File: src/rtl/pkg_dtypes.sv
// Shared back-end datatypes: the IQueue entry format and dispatch-stage constants.
package pkg_dtypes;

  typedef struct packed {
    logic [6:0]  opcode;
    logic [5:0]  prd;
    logic [5:0]  prs1;
    logic [5:0]  prs2;
    logic [31:0] imm;
  } type_iqueue_entry;

  localparam int DISPATCH_STALL_CNT_WIDTH = 16;

endpackage

File: src/rtl/be_dispatcher_if.sv
// Rename-side handshake plus the per-EU IQueue write/full signals of the dispatcher.
interface be_dispatcher_if import pkg_dtypes::*; #(parameter int NUM_EUS = 4);

  type_iqueue_entry       instr_i;
  logic [NUM_EUS-1:0]     instr_eu_mask_i;
  logic                   instr_valid_i;
  logic                   instr_ready_o;
  logic [NUM_EUS-1:0]     eu_is_full_i;
  type_iqueue_entry       dispatched_instr_o;
  logic [NUM_EUS-1:0]     dispatched_instr_valid_o;

  modport master (
    input  instr_i, instr_eu_mask_i, instr_valid_i, eu_is_full_i,
    output instr_ready_o, dispatched_instr_o, dispatched_instr_valid_o
  );

  modport slave (
    output instr_i, instr_eu_mask_i, instr_valid_i, eu_is_full_i,
    input  instr_ready_o, dispatched_instr_o, dispatched_instr_valid_o
  );

endinterface

File: src/rtl/be_dispatcher_rr_select.sv
// Combinational round-robin picker: first set req bit at or after ptr, wrapping N-1 -> 0.
module rr_select #(
  parameter int N = 4,
  parameter int W = (N > 1) ? $clog2(N) : 1
) (
  input  logic [N-1:0] req,
  input  logic [W-1:0] ptr,
  output logic [N-1:0] grant,
  output logic [W-1:0] grant_idx
);

  always_comb begin
    logic         found;
    logic [W-1:0] idx;
    grant     = '0;
    grant_idx = '0;
    found     = 1'b0;
    idx       = '0;
    for (int i = 0; i < N; i++) begin
      idx = W'((int'(ptr) + i) % N);
      if (!found && req[idx]) begin
        found      = 1'b1;
        grant[idx] = 1'b1;
        grant_idx  = idx;
      end
    end
  end

endmodule

File: src/rtl/be_dispatcher.sv
// Dispatch stage: one-entry holding register steered round-robin into non-full EU IQueues.
module be_dispatcher import pkg_dtypes::*; #(
  parameter int NUM_EUS         = 4,
  parameter int LOG2_NUM_EUS    = $clog2(NUM_EUS),
  parameter int STALL_CNT_WIDTH = DISPATCH_STALL_CNT_WIDTH
) (
  input  logic                       clk,
  input  logic                       reset_n,
  be_dispatcher_if.master            bus,
  input  logic                       flush_i,
  output logic                       bad_mask_o,
  output logic [STALL_CNT_WIDTH-1:0] stall_cycles_o
);

  logic                    held_valid;
  type_iqueue_entry        held_instr;
  logic [NUM_EUS-1:0]      held_mask;
  logic [LOG2_NUM_EUS-1:0] rr_ptr;

  logic [NUM_EUS-1:0]      elig;
  logic [NUM_EUS-1:0]      grant;
  logic [LOG2_NUM_EUS-1:0] grant_idx;
  logic                    dispatch_fire;
  logic                    accept;
  logic                    stall;

  // Flush masks eligibility so it overrides both dispatch and accept.
  assign elig = (held_valid && !flush_i) ? (held_mask & ~bus.eu_is_full_i) : '0;

  rr_select #(.N(NUM_EUS), .W(LOG2_NUM_EUS)) u_rr_select (
    .req       (elig),
    .ptr       (rr_ptr),
    .grant     (grant),
    .grant_idx (grant_idx)
  );

  assign dispatch_fire                = |grant;
  assign bus.dispatched_instr_valid_o = grant;
  assign bus.dispatched_instr_o       = held_instr;
  assign bus.instr_ready_o            = !flush_i && (!held_valid || dispatch_fire);
  assign accept                       = bus.instr_valid_i && bus.instr_ready_o;
  assign stall                        = held_valid && !flush_i && !dispatch_fire;

  always_ff @(posedge clk or negedge reset_n) begin
    if (!reset_n) begin
      held_valid <= 1'b0;
      held_instr <= '0;
      held_mask  <= '0;
    end else if (flush_i) begin
      held_valid <= 1'b0;
    end else if (accept) begin
      held_instr <= bus.instr_i;
      held_mask  <= bus.instr_eu_mask_i;
      // A zero mask has no legal target, so it is dropped rather than held forever.
      held_valid <= |bus.instr_eu_mask_i;
    end else if (dispatch_fire) begin
      held_valid <= 1'b0;
    end
  end

  always_ff @(posedge clk or negedge reset_n) begin
    if (!reset_n) begin
      rr_ptr <= '0;
    end else if (dispatch_fire) begin
      rr_ptr <= (grant_idx == LOG2_NUM_EUS'(NUM_EUS - 1)) ? '0
                                                          : grant_idx + LOG2_NUM_EUS'(1);
    end
  end

  always_ff @(posedge clk or negedge reset_n) begin
    if (!reset_n) begin
      bad_mask_o <= 1'b0;
    end else if (accept && (bus.instr_eu_mask_i == '0)) begin
      bad_mask_o <= 1'b1;
    end
  end

  always_ff @(posedge clk or negedge reset_n) begin
    if (!reset_n) begin
      stall_cycles_o <= '0;
    end else if (stall && (stall_cycles_o != '1)) begin
      stall_cycles_o <= stall_cycles_o + STALL_CNT_WIDTH'(1);
    end
  end

endmodule
File: src/flat_wrapper.sv
// flat-port wrapper written by rule: the top's interface ports become plain ports
module be_dispatcher_flat import pkg_dtypes::*;
#(
  parameter int NUM_EUS         = 4,
  parameter int LOG2_NUM_EUS    = $clog2(NUM_EUS),
  parameter int STALL_CNT_WIDTH = DISPATCH_STALL_CNT_WIDTH
)
  (clk, reset_n, flush_i, bad_mask_o, stall_cycles_o, bus_instr_i, bus_instr_eu_mask_i, bus_instr_valid_i, bus_eu_is_full_i, bus_instr_ready_o, bus_dispatched_instr_o, bus_dispatched_instr_valid_o);
  be_dispatcher_if #(.NUM_EUS(NUM_EUS)) bus_i ();
  input  logic clk;
  input  logic reset_n;
  input  logic flush_i;
  output logic bad_mask_o;
  output logic [STALL_CNT_WIDTH-1:0] stall_cycles_o;
  input wire logic [$bits(bus_i.instr_i)-1:0] bus_instr_i;
  input wire logic [$bits(bus_i.instr_eu_mask_i)-1:0] bus_instr_eu_mask_i;
  input wire logic [$bits(bus_i.instr_valid_i)-1:0] bus_instr_valid_i;
  input wire logic [$bits(bus_i.eu_is_full_i)-1:0] bus_eu_is_full_i;
  output wire logic [$bits(bus_i.instr_ready_o)-1:0] bus_instr_ready_o;
  output wire logic [$bits(bus_i.dispatched_instr_o)-1:0] bus_dispatched_instr_o;
  output wire logic [$bits(bus_i.dispatched_instr_valid_o)-1:0] bus_dispatched_instr_valid_o;
  assign bus_i.instr_i = bus_instr_i;
  assign bus_i.instr_eu_mask_i = bus_instr_eu_mask_i;
  assign bus_i.instr_valid_i = bus_instr_valid_i;
  assign bus_i.eu_is_full_i = bus_eu_is_full_i;
  assign bus_instr_ready_o = bus_i.instr_ready_o;
  assign bus_dispatched_instr_o = bus_i.dispatched_instr_o;
  assign bus_dispatched_instr_valid_o = bus_i.dispatched_instr_valid_o;
  be_dispatcher #(.NUM_EUS(NUM_EUS), .LOG2_NUM_EUS(LOG2_NUM_EUS), .STALL_CNT_WIDTH(STALL_CNT_WIDTH)) u_core (.clk(clk), .reset_n(reset_n), .bus(bus_i), .flush_i(flush_i), .bad_mask_o(bad_mask_o), .stall_cycles_o(stall_cycles_o));
endmodule
File: config.mk
export PLATFORM = asap7
export DESIGN_NAME = be_dispatcher_flat
export DESIGN_NICKNAME = d
export VERILOG_FILES = /design/src/rtl/pkg_dtypes.sv /design/src/rtl/be_dispatcher_if.sv /design/src/rtl/be_dispatcher_rr_select.sv /design/src/rtl/be_dispatcher.sv /design/src/flat_wrapper.sv
export SDC_FILE = /design/constraint.sdc
export NUM_CORES = 1
export LEC_CHECK = 0
export BUFFER_PORTS_ARGS = -buffer_cell BUFx2_ASAP7_75t_R
export CORE_ASPECT_RATIO = 1.75
export CORE_UTILIZATION = 47
export CORNER = WC
export CTS_CLUSTER_DIAMETER = 40
export DETAILED_ROUTE_END_ITERATION = 8
export GPL_ROUTABILITY_DRIVEN = 0
export PLACE_DENSITY = 0.76
export SYNTH_ARGS = -nofsm -noshare
export SYNTH_HDL_FRONTEND = slang
export SYNTH_SLANG_ARGS = --single-unit
File: constraint.sdc
# times in ps, capacitances in fF
create_clock -name clk -period 410 [get_ports clk]
set_input_delay 20.5 -clock clk [delete_from_list [all_inputs] [get_ports clk]]
set_output_delay 20.5 -clock clk [all_outputs]
set_load 5 [all_outputs]
# Word level (Yosys, flattened, before mapping)
# Cells that the tools add are included.
totals:
  romBits: 0
  register_bits: 81
  memories: 0
  latch_bits: 0
  elab_cells: 88
  mem_bits_rw: 0
op_classes:
  n_addsub: 5
  reduce_logical: 25
  bitwise_logic: 6
  magnitude_cmp: 8
  n_mul: 0
  n_eq_ne: 2
  shifts: 0
  div: 0
  muxes: 32
op_table:
  columns: ["cell", "count"]
  rows:
  - ["4-bit two-way mux", 5]
  - ["16-bit by 1-bit adder with 16-bit output, second input constant", 1]
  - ["16-bit inequality test, second input constant", 1]
  - ["1-bit two-way mux", 14]
  - ["1-bit logical AND", 13]
  - ["2-bit by 3-bit less-than comparator with 1-bit output, second input constant", 4]
  - ["4-bit bitwise OR", 3]
  - ["2-bit two-way mux", 5]
  - ["1-bit binary-select mux with 2-bit select", 4]
  - ["1-bit demux with 2-bit select", 4]
  - ["2-bit by 1-bit greater-or-equal comparator with 1-bit output, second input constant", 4]
  - ["4-bit OR reduction", 2]
  - ["1-bit logical NOT", 6]
  - ["2-bit by 1-bit adder with 2-bit output, second input constant", 2]
  - ["2-bit adder, second input constant", 2]
  - ["4-bit AND", 1]
  - ["4-bit logical NOT", 1]
  - ["4-bit NOT", 1]
  - ["3-bit nonzero test", 1]
  - ["2-bit equality test, second input constant", 1]
  - ["2-bit AND reduction", 1]
  - ["1-bit logical OR", 1]
  - ["1-bit NOT", 1]

# Longest topological paths before layout
depth:
  ltp_word: 21
  ltp_mapped: 7
  ltp_nobuf: 5

# Modules after synthesis
# From an unflattened synthesis, not the netlist that was laid out.
hier_totals:
  hier_cells: 400
  hier_area_um2: 57.853
by_module_without_submodules:
  columns: ["module", "cells_each", "area_each_um2", "n_inst", "seq_area_each_um2"]
  rows:
  - ["be_dispatcher", 366, 54.092, 1, 30.705]
  - ["rr_select", 34, 3.762, 1, 0.000]

# Worst setup path before layout
# OpenSTA, ideal clock, no wires.
synth_timing:
  path_kind: "register to register"
  start: "register u_core.stall_cycles_o[0]"
  end: "register u_core.stall_cycles_o[6]"
  required_ps: 369.9
  path_stages_with_launch: 7
  period_less_slack_ps: 461.9
  arrival_ps: 421.8
  path_buffers: 1
  slack_ps: -51.9
  path_cell_list: "DFFASRHQNx1 OR4x1 OR4x1 OA211x2 BUFx6f NAND3x2 XNOR2x1"
synth_between:
  elab_chain_len: 2
synth_rtl:
  columns: ["element", "line", "source"]
  rows:
  - ["from (decl)", "be_dispatcher.sv:12", "output logic [STALL_CNT_WIDTH-1:0] stall_cycles_o"]
  - ["from (signal assigned)", "be_dispatcher.sv:82", "stall_cycles_o <= stall_cycles_o + STALL_CNT_WIDTH'(1);"]
  - ["branches (longest 2 deep; another with 16-bit by 1-bit adder with 16-bit output)", null, null]
# Parallel ways; which one is timed is not known.
# A chain may end at the register's enable or synchronous reset.

# Worst setup path after layout
layout_timing:
  start: "register u_core.held_valid"
  end: "output port bus_dispatched_instr_valid_o[0]"
layout_between:
  elab_chain_len: 14
layout_rtl:
  columns: ["element", "line", "source"]
  rows:
  - ["from (decl)", "be_dispatcher.sv:15", "logic held_valid;"]
  - ["from (signal assigned)", "be_dispatcher.sv:55", "held_valid <= |bus.instr_eu_mask_i;"]
  - ["1-bit logical AND *", "be_dispatcher.sv:28", "assign elig = (held_valid && !flush_i) ? (held_mask & ~bus.eu_is_full_i) : '0;"]
  - ["4-bit two-way mux *", "be_dispatcher.sv:28", null]
  - ["1-bit binary-select mux with 2-bit select", "be_dispatcher_rr_select.sv:21", "if (!found && req[idx]) begin"]
  - ["1-bit two-way mux (not written as such)", "be_dispatcher_rr_select.sv:21", null]
  - ["1-bit two-way mux", "be_dispatcher_rr_select.sv:21", null]
  - ["1-bit logical NOT", "be_dispatcher_rr_select.sv:21", null]
  - ["1-bit logical AND", "be_dispatcher_rr_select.sv:21", null]
  - ["1-bit two-way mux", "be_dispatcher_rr_select.sv:21", null]
  - ["1-bit logical NOT", "be_dispatcher_rr_select.sv:21", null]
  - ["1-bit logical AND", "be_dispatcher_rr_select.sv:21", null]
  - ["1-bit two-way mux", "be_dispatcher_rr_select.sv:21", null]
  - ["1-bit logical NOT", "be_dispatcher_rr_select.sv:21", null]
  - ["1-bit logical AND", "be_dispatcher_rr_select.sv:21", null]
  - ["4-bit two-way mux *", "be_dispatcher_rr_select.sv:21", null]
  - ["to (decl)", "flat_wrapper.sv:21", "output wire logic [$bits(bus_i.dispatched_instr_valid_o)-1:0] bus_dispatched_instr_valid_o;"]
# Mark *: on every way between the ends. The rest lies on a longest branch, timed or not. The select of a mux whose other input is x is not followed.

==> flow_metrics.tcl <==
set metrics [dict create \
    status "finished, violations left" \
    violations "setup timing" \
    diodes 0 \
    ys_types 27 \
    yosys.area.top_type_share 0.5472 \
    synth_top_area_cell "DFFASRHQNx1" \
    rsz0062_at_grt "yes" \
    pwr_density_cell_nw_per_um2 6391 \
    setup_ws_ps -74.84 \
    clkTransAtPathRegs_ps 40 \
    io_buffers 147 \
    vias_per_cell 5.540 \
    timing_hold_violations_final 0 \
    worst_pin_slew_ps 140.4 \
    m3_length_um 738 \
    ant_nets 0 \
    setup_viol 72 \
    clockRootBuffer "BUFx4" \
    coreArea_um2 117.5 \
    synth-seq-cells 81 \
    avgRoutedWirePerCell_um 1.544 \
    path_cells "OR4x1 > AND2x2 > OA21x2 > AO21x1 > AND2x2 > BUFx6f" \
    critPathArrivalTime_ps 464 \
    drtIter0Drc 105 \
    row_count 53 \
    synthTopCellsByArea "DFFASRHQNx1 55%, AO21x1 12%, NOR2x1 10%, INVx1 6.9%, OR4x1 2.2%" \
    fmax_mhz 2063 \
    cts_tree "built" \
    timing.rr.start "u_core.held_valid" \
    hp-start "bus_instr_i[52]" \
    yosysSeqAreaShare 0.5472 \
    required_ps 390 \
    ir_drop_uv 1796 \
    drcViolationCount 0 \
    drive_above_1_share 0.4701 \
    yosysMostFrequentCell "INVx1" \
    leakage_nw 930.6 \
    vias 5030 \
    clkSinkCount 81 \
    cp-startpoint "u_core.held_valid" \
    cts_buffer_depth 2 \
    numCtsBuffers 9 \
    ys_top_cells_by_count "88 x INVx1, 81 x DFFASRHQNx1, 75 x AO21x1" \
    fin_tns_setup_ps -1403 \
    die_h_um 16.46 \
    synth_area_per_cell_um2 0.1417 \
    utilization 0.7561 \
    critical_path.max_fanout 6 \
    cp-start-kind "register" \
    hold_path.class "in -> reg" \
    htreeDepth 3 \
    wl_m2_um 467 \
    crit_family "simple AND/OR/NAND/NOR gates" \
    critical_path_class "reg -> out" \
    grt_pass1_vias 5016 \
    ys_warn_count 1 \
    grt.overflow.total 0 \
    grt_max_degree 43 \
    grt_pass1_wl_um 2281 \
    placed_area_um2 75.58 \
    finClkSkew_ps 6.815 \
    cap_violations 0 \
    crit_top_cell "AND2x2" \
    clk_latency_ps 92 \
    area_growth_pct 58.25 \
    post-place-ws_ps -9.691 \
    path_buf_inv 1 \
    nNetsFinal 866 \
    grt_util_all_layers 0.1026 \
    cpPeakStageDelay_ps 128 \
    power_mw 0.5676 \
    fin_crit_sh 1.183 \
    post-route-min-period_ps 484.8 \
    die_w_um 10.26 \
    async_reset_ff_frac 1.000 \
    io_pins 148 \
    routed_wl_um 1402 \
    postLayoutCellArea_um2 88.81 \
    hpwlAfterDp_um 981.2 \
    dr_wl_m4_um 128 \
    syn_area_um2 56.12 \
    slew_viol_final 0 \
    syn_inst 396 \
    worstSetupEndpointType "output pin" \
    die-area_um2 168.8 \
    slowest_stage "DFFASRHQNx1" \
    ys.flop_type "DFFASRHQNx1" \
    slew_headroom 0.5611 \
    first_pass_iters 3 \
    initial_core_util 0.4778 \
]
==> placed cells by master, fill, tap and decap left out, types with 2 or more instances in the layout <==
cell	instances
AO221x1	2
AND2x2	10
BUFx6f	13
BUFx12f	2
AND3x1	2
TIEHIx1	81
INVx5	3
AO21x1	75
AO22x1	2
OAI21x1	4
AND3x4	2
DFFASRHQNx1	81
OA22x2	2
XNOR2x2	5
NAND3x2	3
INVx1	88
BUFx2	303
OR4x1	12
NOR2x1	65
XNOR2x1	2
BUFx4	9
OA21x2	5
BUFx3	11
OR3x1	6
NAND2x1	2
OA211x2	3
==> registers in the layout, indices dropped and copies added (netlist names) <==
name / cells
u_core.rr_ptr: 2
u_core.held_valid: 1
u_core.held_mask: 4
u_core.bus.dispatched_instr_o: 57
u_core.stall_cycles_o: 16
u_core.bad_mask_o: 1
==> logic make-up after synthesis <==
family,synth area share
xor+xnor,0.02052
buf+inv,0.09353
other cells,0.0007794
compound gates,0.1577
simple gates,0.1803
flops,0.5472
==> per-layer routing <==
metal | up-vias | part of all wire | GRT usage
M1 | 1948 | - | -
M2 | 2647 | 0.33 | 0.2077
M3 | 359 | 0.53 | 0.2295
M4 | 76 | 0.091 | 0.02905
M5 | 0 | 0.048 | 0.03273
M6 | 0 | 0 | 0
M7 | - | 0 | 0
==> where the power goes <==
part	switching, mW	internal (mW)
combinational	0.129	0.103
sequential	0.0288	0.194
clock	0.0650	0.0464
total	0.223	0.344
==> per-stage QoR <==
step | cells | hold WS, ps
2_1_floorplan | 476 | -7.748
3_3_place_gp | 748 | 56.79
3_5_place_dp | 748 | 57.30
4_1_cts | 897 | 1.619
5_1_grt | 908 | 0.4325
6_report | 908 | 6.000
==> final cells by class <==
type	instances	area (um2)
tap	106	3.091
clock inverter	5	0.4666
multi-input combinational	208	20.56
timing repair buffer	328	25.40
sequential	81	30.71
tie	81	3.543
fill	521	28.65
inverter	88	3.849
clock buffer	11	1.196
==> worst reg2reg max path: cells and delay by family, from the launching register on <==
| kind | cells | stage delay, ps |
|---|---|---|
| buffers and inverters | 1 | 44 |
| and+or+nand+nor | 3 | 127 |
| AOI/OAI and AO/OA | 1 | 80 |
| xor gates and xnor gates | 1 | 37 |
| DFF | 1 | 121 |
==> repair_timing <==
item,in CTS,in global routing
setup buffers,6,9
hold buffers,127,3
setup endpoints to repair,15,52
pin swaps,16,15
endpoints found under the hold margin,105,3
==> final timing paths <==
| path | endpoint | slack (ps) | depth (start not counted) |
|---|---|---|---|
| min reg2reg | u_core.stall_cycles_o[15] | 89 | 1 |
| min | u_core.bus.dispatched_instr_o[52] | 6 | 4 |
| min in group asynchronous | u_core.held_mask[1] | 20 | 5 |
| max | bus_dispatched_instr_valid_o[0] | -75 | 6 |
| max in group asynchronous | u_core.bus.dispatched_instr_o[17] | 334 | 5 |
| max reg2reg | u_core.stall_cycles_o[10] | -29 | 6 |
No activity file was read; power rests on OpenSTA's default activity.
